File: src/rtl/regfile_dump_pkg.sv
// Shared types and constants for the register-file dump engine.
// Holds the 2-bit FSM encoding, the register count and the count-saturation helper.
package regfile_dump_pkg;

    localparam int NUM_REGS = 4;
    localparam int ADDR_W   = 2;
    localparam int CNT_W    = 3;

    typedef enum logic [1:0] {
        IDLE = 2'd0,
        READ = 2'd1,
        HOLD = 2'd2,
        FIN  = 2'd3
    } state_e;

    // Requests longer than the register file are clipped to one full pass.
    function automatic logic [CNT_W-1:0] sat_count(input logic [CNT_W-1:0] c);
        return (c > CNT_W'(NUM_REGS)) ? CNT_W'(NUM_REGS) : c;
    endfunction

endpackage

File: src/rtl/regfile_dump_counter.sv
// Remaining-word counter for a dump: loadable, decrementing, with a zero flag.
// Decrement is ignored at zero so the count can never wrap around.
module dump_counter
    import regfile_dump_pkg::*;
(
    input  logic             clk,
    input  logic             rst,
    input  logic             load_i,
    input  logic [CNT_W-1:0] load_val_i,
    input  logic             dec_i,
    output logic [CNT_W-1:0] cnt_o,
    output logic             zero_o
);

    logic [CNT_W-1:0] cnt_q;
    logic [CNT_W-1:0] cnt_d;

    always_comb begin
        cnt_d = cnt_q;
        if (load_i) begin
            cnt_d = load_val_i;
        end else if (dec_i && (cnt_q != '0)) begin
            cnt_d = cnt_q - CNT_W'(1);
        end
    end

    always_ff @(posedge clk or negedge rst) begin
        if (!rst) begin
            cnt_q <= '0;
        end else begin
            cnt_q <= cnt_d;
        end
    end

    assign cnt_o  = cnt_q;
    assign zero_o = (cnt_q == '0);

endmodule

File: src/rtl/regfile_dump.sv
// Streams a run of register-file entries out over a valid/ready port.
// Handshake: a word transfers on a cycle where out_valid=1 and out_ready=1; while
// out_valid=1 and out_ready=0, out_data, out_last and rf_addr hold steady.
module regfile_dump
    import regfile_dump_pkg::*;
#(
    parameter int W = 4
) (
    input  logic              clk,
    input  logic              rst,
    input  logic              start,
    input  logic [ADDR_W-1:0] base,
    input  logic [CNT_W-1:0]  count,
    output logic [ADDR_W-1:0] rf_addr,
    input  logic [W-1:0]      rf_data,
    output logic [W-1:0]      out_data,
    output logic              out_valid,
    input  logic              out_ready,
    output logic              out_last,
    output logic              busy,
    output logic              done,
    output state_e            dbg_state
);

    state_e            state_q, state_d;
    logic [ADDR_W-1:0] rf_addr_q, rf_addr_d;
    logic [W-1:0]      out_data_q, out_data_d;
    logic              out_valid_q, out_valid_d;
    logic              out_last_q, out_last_d;
    logic              done_q, done_d;

    logic              cnt_load;
    logic              cnt_dec;
    logic [CNT_W-1:0]  cnt_eff;
    logic [CNT_W-1:0]  cnt;
    logic              cnt_zero;

    assign cnt_eff = sat_count(count);

    dump_counter u_counter (
        .clk        (clk),
        .rst        (rst),
        .load_i     (cnt_load),
        .load_val_i (cnt_eff),
        .dec_i      (cnt_dec),
        .cnt_o      (cnt),
        .zero_o     (cnt_zero)
    );

    always_comb begin
        state_d     = state_q;
        rf_addr_d   = rf_addr_q;
        out_data_d  = out_data_q;
        out_valid_d = out_valid_q;
        out_last_d  = out_last_q;
        cnt_load    = 1'b0;
        cnt_dec     = 1'b0;
        unique case (state_q)
            IDLE: begin
                if (start) begin
                    rf_addr_d = base;
                    cnt_load  = 1'b1;
                    state_d   = (cnt_eff != '0) ? READ : FIN;
                end
            end
            READ: begin
                out_data_d  = rf_data;
                out_valid_d = 1'b1;
                out_last_d  = (cnt == CNT_W'(1));
                state_d     = HOLD;
            end
            HOLD: begin
                if (out_ready) begin
                    out_valid_d = 1'b0;
                    out_last_d  = 1'b0;
                    cnt_dec     = !cnt_zero;
                    rf_addr_d   = rf_addr_q + ADDR_W'(1);
                    state_d     = (cnt > CNT_W'(1)) ? READ : FIN;
                end
            end
            FIN: begin
                // Unconditional return: a start arriving here is dropped.
                state_d = IDLE;
            end
            default: state_d = IDLE;
        endcase
        done_d = (state_d == FIN);
    end

    always_ff @(posedge clk or negedge rst) begin
        if (!rst) begin
            state_q     <= IDLE;
            rf_addr_q   <= '0;
            out_data_q  <= '0;
            out_valid_q <= 1'b0;
            out_last_q  <= 1'b0;
            done_q      <= 1'b0;
        end else begin
            state_q     <= state_d;
            rf_addr_q   <= rf_addr_d;
            out_data_q  <= out_data_d;
            out_valid_q <= out_valid_d;
            out_last_q  <= out_last_d;
            done_q      <= done_d;
        end
    end

    assign rf_addr   = rf_addr_q;
    assign out_data  = out_data_q;
    assign out_valid = out_valid_q;
    assign out_last  = out_last_q;
    assign done      = done_q;
    assign busy      = (state_q != IDLE);
    assign dbg_state = state_q;

endmodule

File: config.mk
export PLATFORM = ihp-sg13g2
export DESIGN_NAME = regfile_dump
export DESIGN_NICKNAME = d
export VERILOG_FILES = /design/src/rtl/regfile_dump_pkg.sv /design/src/rtl/regfile_dump_counter.sv /design/src/rtl/regfile_dump.sv
export SDC_FILE = /design/constraint.sdc
export NUM_CORES = 1
export LEC_CHECK = 0
export CAP_MARGIN = 10
export CORE_AREA = 25 25 88 91
export DETAILED_ROUTE_END_ITERATION = 12
export DIE_AREA = 0 0 113 116
export DONT_BUFFER_PORTS = 1
export PLACE_DENSITY = 0.58
export SLEW_MARGIN = 10
export SYNTH_ARGS = -nofsm -noshare
export SYNTH_HDL_FRONTEND = slang
export SYNTH_SLANG_ARGS = --single-unit
export TNS_END_PERCENT = 10
File: constraint.sdc
create_clock -name clk -period 1 [get_ports clk]
set_input_delay 0.05 -clock clk [delete_from_list [all_inputs] [get_ports clk]]
set_output_delay 0.05 -clock clk [all_outputs]
set_load 0.02 [all_outputs]
# [Word-level counts from Yosys, hierarchy flattened]
# Index checks and enable logic that the tools add are counted.
[classes] reduce_logical=12 n_mux=18 add_sub_neg=2 eq_ne=7 order_cmp=2
[op_table] cell="2-to-1 mux 2 bit" n=6
[op_table] cell="2-to-1 mux 3 bit" n=3
[op_table] cell="one-hot mux 2 bit (4 select lines)" n=1
[op_table] cell="nonzero test 2 bit" n=4
[op_table] cell="equality test 2 bit (second input constant)" n=3
[op_table] cell="nonzero test 3 bit" n=2
[op_table] cell="2-to-1 mux 1 bit" n=5
[op_table] cell="inequality test 2 bit (second input constant)" n=2
[op_table] cell="one-hot mux 1 bit (2 select lines)" n=2
[op_table] cell="one-hot mux 2 bit (2 select lines)" n=1
[op_table] cell="equality test 3 x 1 -> 1 bit (second input constant)" n=1
[op_table] cell="> comparator 3 x 1 -> 1 bit (second input constant)" n=1
[op_table] cell="> comparator 3 bit (second input constant)" n=1
[op_table] cell="zero test 3 bit" n=1
[op_table] cell="AND reduction 3 bit" n=1
[op_table] cell="subtractor 3 x 1 -> 3 bit (second input constant)" n=1
[op_table] cell="adder 2 x 1 -> 2 bit (second input constant)" n=1
[op_table] cell="equality test 2 x 1 -> 1 bit (second input constant)" n=1
[op_table] cell="zero test 2 bit" n=1
[op_table] cell="AND reduction 2 bit" n=1
[op_table] cell="logical AND 1 bit" n=1
[op_table] cell="zero test 1 bit" n=1
[word_totals] regBits=14 wordCells=48 in_bits=13

# [Longest topological paths before layout]
# Gate-level depths: netlist (run 1).
[logic_depth] word_depth=7 mapped_depth=4 mapped_depth_nobuf=4

# [Hierarchy]
# From an unflattened synthesis (run 1), not the netlist that was laid out.
[hier_totals] cells_unflattened=71 hier_area_um2=1319.0
[modules_own_cells] module="regfile_dump" instances=1 cells_each=54 seq_area_each_um2=538.9 area_each_um2=1023.3
[modules_own_cells] module="dump_counter" instances=1 cells_each=17 seq_area_each_um2=147.0 area_each_um2=295.7

# [Worst setup path before layout (run 1)]
# Ideal clock, no wire load.
[synth_timing] kind="reg2reg" start="register state_q[1], in the netlist dbg_state[1]" end="register u_counter.cnt_q[1], in the netlist u_counter.cnt_o[1]" slack_ns=0.099 stages_incl_launch_ff=5 t_arrival_ns=0.782 period_less_slack_ns=0.901 required_time_ns=0.881 n_path_buf=0 path_cell_list="dfrbpq_1 -> nand2b_2 -> or2_1 -> mux2_1 -> a21o_1"
[synth_via] elab_chain_len=4
[synth_rtl] item="from (decl)" line="regfile_dump.sv:25" rtl="state_e state_q, state_d;"
[synth_rtl] item="from (signal assigned)" line="regfile_dump.sv:99" rtl="state_q <= state_d;"
[synth_rtl] item="equality test 2 bit" line="regfile_dump.sv:58" rtl="unique case (state_q)"
[synth_rtl] item="2-to-1 mux 1 bit" line="regfile_dump.sv:58"
[synth_rtl] item="logical AND 1 bit" line="regfile_dump_counter.sv:22" rtl="end else if (dec_i && (cnt_q != '0)) begin"
[synth_rtl] item="nonzero test 2 bit (no line)"
[synth_rtl] item="to (signal assigned)" line="regfile_dump_counter.sv:31" rtl="cnt_q <= cnt_d;"
[synth_rtl] item="to (decl)" line="regfile_dump_counter.sv:15" rtl="logic [CNT_W-1:0] cnt_q;"
# Parallel ways exist; a longest one is shown, timed or not.
# A chain may end at the register's enable or synchronous reset.

# [Worst setup path in the final report (run 1)]
[layout_timing] start="register state_q[1], in the netlist dbg_state[1]" end="register u_counter.cnt_q[0], in the netlist u_counter.cnt_o[0]"
# The elaborated chain is that of the path after synthesis.

==> results of run 1 <==
-- cells in the final DEF, fill, tap and decap left out, types with 3 or more instances in the layout --
cell type	count
dfrbpq_1	14
buf_1	8
nor2_1	6
o21ai_1	5
a21oi_1	5
mux2_1	5
dlygate4sd3_1	5
nand2_1	4
nand2b_1	4
inv_1	3
a21o_1	3
buf_2	3
-- logic make-up (layout without fill, tap and decap cells) --
group | Yosys count | after routing | share of synthesized area [%]
flops | 14 | 14 | 54.3
compound gates | 15 | 15 | 12.2
mux | 6 | 6 | 8.76
simple gates | 29 | 29 | 21.6
buf+inv | 4 | 19 | 3.16
-- critical path: stages (launching register included) --
cell and delay [ns]:
dfrbpq_1 0.22, nand2b_2 0.16, a21oi_2 0.16, buf_1 0.14
nor2_1 0.04, a21oi_1 0.06
-- synth_stat cells --
cell,instances,area [sq um]
a21o_1,3,38.1
a21oi_1,5,45.4
a21oi_2,1,14.5
a22oi_1,1,10.8
and2_1,2,18.1
buf_8,1,23.6
dfrbpq_1,14,686
inv_1,3,16.3
mux2_1,5,90.7
mux2_2,1,20.0
nand2_1,4,29.0
nand2b_1,4,36.3
nand2b_2,2,29.0
nand3_1,2,18.1
nand3b_1,1,12.7
nand4_1,2,21.8
nor2_1,6,43.5
nor2b_1,2,18.1
nor3_1,1,9.07
o21ai_1,5,45.4
or2_1,1,9.07
or2_2,1,10.9
or4_2,1,16.3
-- stage by stage --
step | cell area, sq um | util [%]
after floorplan | 1260 | -
after detailed placement | 1280 | 32.0
after CTS | 1330 | 33.1
final | 1410 | 35.1
after global routing | 1410 | 35.1
after global placement | 1280 | 32.0
-- worst min path at each step --
stage,endpoint,cells past startpoint
after CTS,out_data[1],1
after detailed placement,u_counter.cnt_o[2],0
after global placement,u_counter.cnt_o[2],0
after global routing,u_counter.cnt_o[2],2
final,u_counter.cnt_o[2],2
after floorplan,dbg_state[0],0
-- flip-flops by register name (all words and copies together), names as in the netlist --
| name | cells |
|---|---|
| u_counter.cnt_o | 3 |
| out_last | 1 |
| out_data | 4 |
| done | 1 |
| rf_addr | 2 |
| out_valid | 1 |
| dbg_state | 2 |
-- final cells by class --
cell class / count / area (sq um)
Clock buffer: 3 / 27.2
Sequential cell: 14 / 686
Fill cell: 251 / 2600
Multi-Input combinational cell: 50 / 537
Timing Repair Buffer: 13 / 140
Inverter: 3 / 16.3
-- layer usage --
layer	global-route usage (%)	wire, um	part of all wire [%]
Metal5	0	2	0.077
Metal4	0	15	0.58
Metal3	4.73	1230	48
Metal2	6.08	1340	52
-- where the power goes --
group | total [W] | internal (W) | switching, W
registers | 0.00138 | 0.00113 | 0.000258
clock network | 0.000167 | 0.0000605 | 0.000106
logic | 0.000673 | 0.000343 | 0.000330
total | 0.00222 | 0.00153 | 0.000694
==> results.cfg, run 1 <==
[sta]
hold-worst-slack_ns = 0.0255
fin_ws_ns = 0.112
min_period_over_period_pct = 88.8
setup_violations = 0
final.setup.tns_ns = 0
slew_headroom_pct = 90.9
finalHoldViolations = 0
max_slew.worst_pin.slew_ns = 0.227
rsz0062_at_grt = no
finalMaxSlewViolations = 0
drv_fanout = 0
min_period_ns = 0.888
max_freq_mhz = 1130
fin_skew_ns = 0.00643

[grt]
grt_max_degree = 15
grt_pass1_wl_um = 3750
grt_pass1_vias = 529
grt-ovfl-total = 0
grtUsageTotal_pct = 2.68
antenna_found_initial = 0

[cts]
cts_root_buffer = buf_2
cts_resized = 0
postCtsSetupBuffers = 0
cts.sinks = 14
cts_tree = done
hold_buffers = 1
cts-buffers-inserted = 3
clockBufferDepth = 2
clk_pin_slew_ns = 0.08
h-tree-depth = 1
clock_latency_ns = 0.17

[power]
total_leakage_power_nw = 170
powerDensity_nw_per_um2 = 1580
power_w = 0.00222
ir_worst_vdd_uv = 6080

[setup_path]
crit_type = reg -> reg
startpoint = dbg_state[1]
crit_end = u_counter.cnt_o[0]
cp.required_ns = 1.06
cp_max_fo = 7
reg2regPathDepth = 5
worstSetupEndpointType = flop
r2r_slack_ns = 0.11
timing.rr.end = u_counter.cnt_o[0]
cp_data_arrival_time_ns = 0.95
worstSetupStartpointType = flop
r2r_start = dbg_state[1]

[yosys]
ys_warn_count = 1
synth_nets = 81
synth-seq-cells = 14
synth-seq-area-share_pct = 54.3
synth_cell_types = 23
synth_cells = 68
avgSynthCellArea_sq_um = 18.6
synth.cell_area_sq_um = 1260

[floorplanning]
io-pin-count = 25
rows = 17
die_h_um = 116
core_area_sq_um = 4010
taps = 0
die_area_sq_um = 13100
initial_core_util_pct = 31.5
die_w_um = 113

[placed_design]
hpwlAfterDp_um = 2060
dp_slack_ns = 0.129
gp_congestion = 0.523
port_buffers = 0
dpl.cell_count = 73

[route]
drt-total-wl_um = 2590
drt_iter0_drc = 44
ant_nets = 0
vias = 544
wire_per_inst_um = 31.2
via_per_inst = 6.55
drt_drc_violations_left = 0
drtPass1Iterations = 4

[job]
drv_cap = 0

[min_path]
hold_path_class = in -> reg
hold_path.startpoint = count[2]

[cells_and_area]
layout-drive-gt1-share_pct = 10.8
area_growth_pct = 11.4
final_nets = 98
final_cells = 83
antenna_cells = 0

[status]
status = finished clean
(Power assumes the default switching activity.)
==> inputs of run 2 (changes only) <==
- ABC_CLOCK_PERIOD_IN_PS: not set -> 1000
- SETUP_SLACK_MARGIN: not set -> 0.5
==> run 2 against run 1 <==
The run now ends with hold timing unresolved. Count of clock-buffer cells in the layout grew 1. Register-to-register slack gained 0.05 ns. Clock power grew 11%. Power grew 7.8%. Clock skew grew 0.0029 ns. Wire length grew 9.4%. Via count grew 0.18%. Critical endpoint is now done. Largest power group unchanged. Highest routed layer is now Metal4.
==> results.cfg, run 2 (synthesis results as in run 1) <==
[route]
drt-metal2-wl_um = 1490
via_per_inst = 5.99
wl_metal4_um = 17
vias = 545
ant_nets = 0
drt_iter0_drc = 50
drt-total-wl_um = 2830
drtPass1Iterations = 4
wl_metal3_um = 1320
wire_per_inst_um = 31.1
drt_drc_violations_left = 0
top_layer_used = Metal4

[placed_design]
port_buffers = 0
dpl.cell_count = 73
hpwlAfterDp_um = 2020
gp_congestion = 0.520

[setup_path]
reg2regPathDepth = 4
crit_type = reg -> reg
worstSetupEndpointType = flop
r2r_start = dbg_state[1]
timing.rr.end = done
startpoint = dbg_state[1]
cp_max_fo = 5
cp.required_ns = 1.06
cp_data_arrival_time_ns = 0.90
worstSetupStartpointType = flop
r2r_slack_ns = 0.16

[cells_and_area]
nFillCells = 260
area_growth_pct = 20.0
antenna_cells = 0
final_cells = 91
largest_reg_flops = 4
mostFrequentLayoutCells = dfrbpq_1, buf_1, buf_2
final_common_cell = dfrbpq_1
layout-drive-gt1-share_pct = 19.8
final_nets = 105

[sta]
finalHoldViolations = 14
drv_fanout = 0
rsz0062_at_grt = yes
hold-worst-slack_ns = -0.0416
slew_headroom_pct = 92.9
finalMaxSlewViolations = 0
min_period_ns = 0.839
setup_violations = 0
max_freq_mhz = 1190
max_slew.worst_pin.slew_ns = 0.177
fin_skew_ns = 0.00938
min_period_over_period_pct = 83.9
final.setup.tns_ns = 0

[cts]
cts.sinks = 14
cts_root_buffer = buf_2
clockBufferDepth = 2
cts_tree = done
clk_pin_slew_ns = 0.08
cts-buffers-inserted = 3
h-tree-depth = 1
clock_latency_ns = 0.18

[job]
drv_cap = 0

[min_path]
hold_path_class = in -> async

[grt]
grt_pass1_vias = 588
antenna_found_initial = 0
grt_pass1_wl_um = 4280
grt-ovfl-total = 0
grtUsageTotal_pct = 3.01
grt_max_degree = 15

[floorplanning]
die_h_um = 116
initial_core_util_pct = 31.5
die_area_sq_um = 13100
die_w_um = 113
core_area_sq_um = 4010
taps = 0
io-pin-count = 25
rows = 17

[power]
powerDensity_nw_per_um2 = 1580
power_w = 0.00240
ir_worst_vdd_uv = 5780
total_leakage_power_nw = 163

[status]
violations = hold timing
status = complete, but fails checks
## run 2: metrics by stage
| stage | hold slack (ns) | util (%) | setup slack [ns] | cell area, sq um |
|---|---|---|---|---|
| floorplan | 0.147 | - | 0.154 | 1260 |
| global placement | 0.158 | 32.4 | 0.160 | 1300 |
| detailed placement | 0.157 | 32.4 | 0.132 | 1300 |
| CTS | -0.0424 | 36.9 | 0.159 | 1480 |
| global route | -0.0601 | 37.8 | 0.0839 | 1520 |
| finish | -0.0416 | 37.8 | 0.161 | 1520 |
## run 2: final cells by class
| class | count | area (sq um) | area share (%) |
|---|---|---|---|
| clock buffer | 4 | 34.5 | 2.28 |
| timing repair buffer | 20 | 229 | 15.1 |
| multi-input combinational | 50 | 546 | 36.0 |
| inverter | 3 | 16.3 | 1.08 |
| sequential | 14 | 689 | 45.5 |
## run 2: layer usage
metal   track usage [%]  up-vias
Metal4                0        0
Metal2             6.89      251
Metal3             5.29        2
Metal5                0        -
Metal1                -      292
## run 2: what timing repair did
action	in CTS	in global routing
pin swaps	2	4
setup buffers	7	2
gates resized for setup	3	2
hold buffers	4	1
endpoints found under the hold margin	18	15
setup endpoints to repair	21	26
## run 2: worst max-delay path by stage
stage	end	slack, ns
2_1_floorplan	rf_addr[0]	0.15
3_3_place_gp	u_counter.cnt_o[1]	0.16
3_5_place_dp	out_last	0.13
4_1_cts	u_counter.cnt_o[1]	0.16
5_1_grt	u_counter.cnt_o[0]	0.08
6_report	done	0.16
## run 2: worst max-delay path: stages, from the launching register on
cell and delay, ns:
dfrbpq_2 0.21, nand2b_2 0.14, buf_1 0.10, or4_2 0.22, a21oi_2 0.06
## run 2: power breakdown
part           total [W]  switching, W  internal [W]
clock network   0.000185      0.000113     0.0000716
logic           0.000843      0.000387      0.000455
registers        0.00137      0.000237       0.00113
==> inputs of run 3 (changes only) <==
- ABC_CLOCK_PERIOD_IN_PS: 1000 -> 800
- clock period: 1 -> 0.8 ns (I/O delays scaled with it)
==> run 3 against run 2 <==
The run ends with hold timing, setup timing unresolved. Die area unchanged. Non-clock buffer count decreased by 7. Wire length fell by 10%. Design area shrank 5.7%. Hold slack got worse by 0.0062 ns. Count of clock-buffer cells in the layout unchanged. Clock skew shrank 0.0050 ns. Sequential power up 27%. Largest cell class unchanged. Largest power group unchanged.
==> results.cfg, run 3 (synthesis results as in run 1) <==
[cells_and_area]
final_cells = 84
nFillCells = 272
ff_latch_area_sq_um = 704
fin_util_pct = 35.6
area_growth_pct = 13.1
antenna_cells = 0
largest_reg_flops = 4
mostFrequentLayoutCells = buf_1, dfrbpq_2
layout-drive-gt1-share_pct = 31.0
final_nets = 98
multi_input_area_sq_um = 552

[setup_path]
startpoint = dbg_state[1]
reg2regPathDepth = 5
path_cells = nand2b_2 -> a21oi_2 -> buf_2 -> nor2_2 -> a21oi_2
timing.rr.end = u_counter.cnt_o[0]
r2r_slack_ns = -0.06
critPathSlowestCell = dfrbpq_2
crit_type = reg -> reg
r2r_start = dbg_state[1]
cp.required_ns = 0.87
slowest_delay_ns = 0.22
cp_max_fo = 8
cp_common_cell = a21oi_2
worstSetupEndpointType = flop
worstSetupStartpointType = flop
cp_data_arrival_time_ns = 0.93

[sta]
finalMaxSlewViolations = 0
hold-worst-slack_ns = -0.0478
fin_ws_ns = -0.0611
fin_skew_ns = 0.00439
min_period_ns = 0.861
max_slew.worst_pin.slew_ns = 0.170
rsz0062_at_grt = yes
setup_violations = 11
drv_fanout = 0
slew_headroom_pct = 93.2
finalHoldViolations = 18
final.setup.tns_ns = -0.325
min_period_over_period_pct = 108
max_freq_mhz = 1160

[floorplanning]
core_area_sq_um = 4010
die_w_um = 113
io-pin-count = 25
die_area_sq_um = 13100
rows = 17
die_h_um = 116
initial_core_util_pct = 31.5
taps = 0

[grt]
grt_pass1_wl_um = 3780
antenna_found_initial = 0
grt-ovfl-total = 0
grtUsageTotal_pct = 2.71
grt_max_degree = 15
grt_pass1_vias = 563

[route]
wire_per_inst_um = 30.2
vias = 543
drt_drc_violations_left = 0
drt_iter0_drc = 74
via_per_inst = 6.46
drt-total-wl_um = 2530
ant_nets = 0
drtPass1Iterations = 4

[job]
drv_cap = 0

[power]
ir_worst_vdd_uv = 8520
powerDensity_nw_per_um2 = 2080
total_leakage_power_nw = 165

[placed_design]
hpwlAfterDp_um = 2040
gp_congestion = 0.521
port_buffers = 0
dpl.cell_count = 79

[status]
violations = hold timing, setup timing
status = complete, but fails checks

[cts]
h-tree-depth = 1
clock_latency_ns = 0.18
cts_tree = done
cts-buffers-inserted = 3
cts_root_buffer = buf_2
cts.sinks = 14
clk_pin_slew_ns = 0.08
clockBufferDepth = 2

[min_path]
hold_path_class = in -> async
## run 3: cell count changes in the layout (fill, tap and decap cells not counted), sizes merged
cell and delta:
dlygate4sd3 -5, buf -2
## run 3: report_power, final
group	switching, W	total, W	internal (W)
clock network	0.000144	0.000234	0.0000897
logic	0.000469	0.000989	0.000520
registers	0.000288	0.00174	0.00145
total	0.000901	0.00296	0.00206
## run 3: cell type report
| cell class | count | share of cell area, % |
|---|---|---|
| repair buffers | 13 | 8.51 |
| flip-flops and latches | 14 | 49.3 |
| multi-input cells | 50 | 38.6 |
| inverters | 3 | 1.14 |
| clock buffers | 4 | 2.41 |
## run 3: per-stage QoR
stage | power, W | setup slack (ns) | area, sq um
after floorplan | 0.00237 | -0.0457 | 1260
after global placement | 0.00266 | -0.00278 | 1350
after detailed placement | 0.00269 | -0.0282 | 1350
after CTS | 0.00295 | -0.0551 | 1410
after global routing | 0.00315 | -0.127 | 1430
final | 0.00296 | -0.0611 | 1430
## run 3: worst max-delay path: cells and delay by family (launching register included)
family | cells | cell delay (ns)
simple gates | 2 | 0.17
compound gates | 2 | 0.22
buf+inv | 1 | 0.14
flops | 1 | 0.22
## run 3: worst max-delay path by stage
stage                               endpoint  slack, ns  cells past startpoint
after detailed placement                done      -0.03                      4
after global routing      u_counter.cnt_o[0]      -0.13                      5
final                     u_counter.cnt_o[0]      -0.06                      5
after floorplan                   rf_addr[0]      -0.05                      3
after CTS                 u_counter.cnt_o[0]      -0.06                      5
after global placement    u_counter.cnt_o[1]     -0.003                      3
## run 3: timing repair
action / CTS / global route
setup buffers: 0 / 1
endpoints found under the setup margin: 26 / 26
pin swaps: 3 / 2
hold endpoints to repair: 18 / 18
resized for setup: 9 / 4
## run 3: layer usage
| metal | global-route usage [%] | wire length, um | up-vias |
|---|---|---|---|
| Metal5 | 0 | 0 | - |
| Metal4 | 0 | 31 | 0 |
| Metal3 | 5.01 | 1320 | 6 |
| Metal2 | 5.87 | 1180 | 259 |
| Metal1 | - | - | 278 |
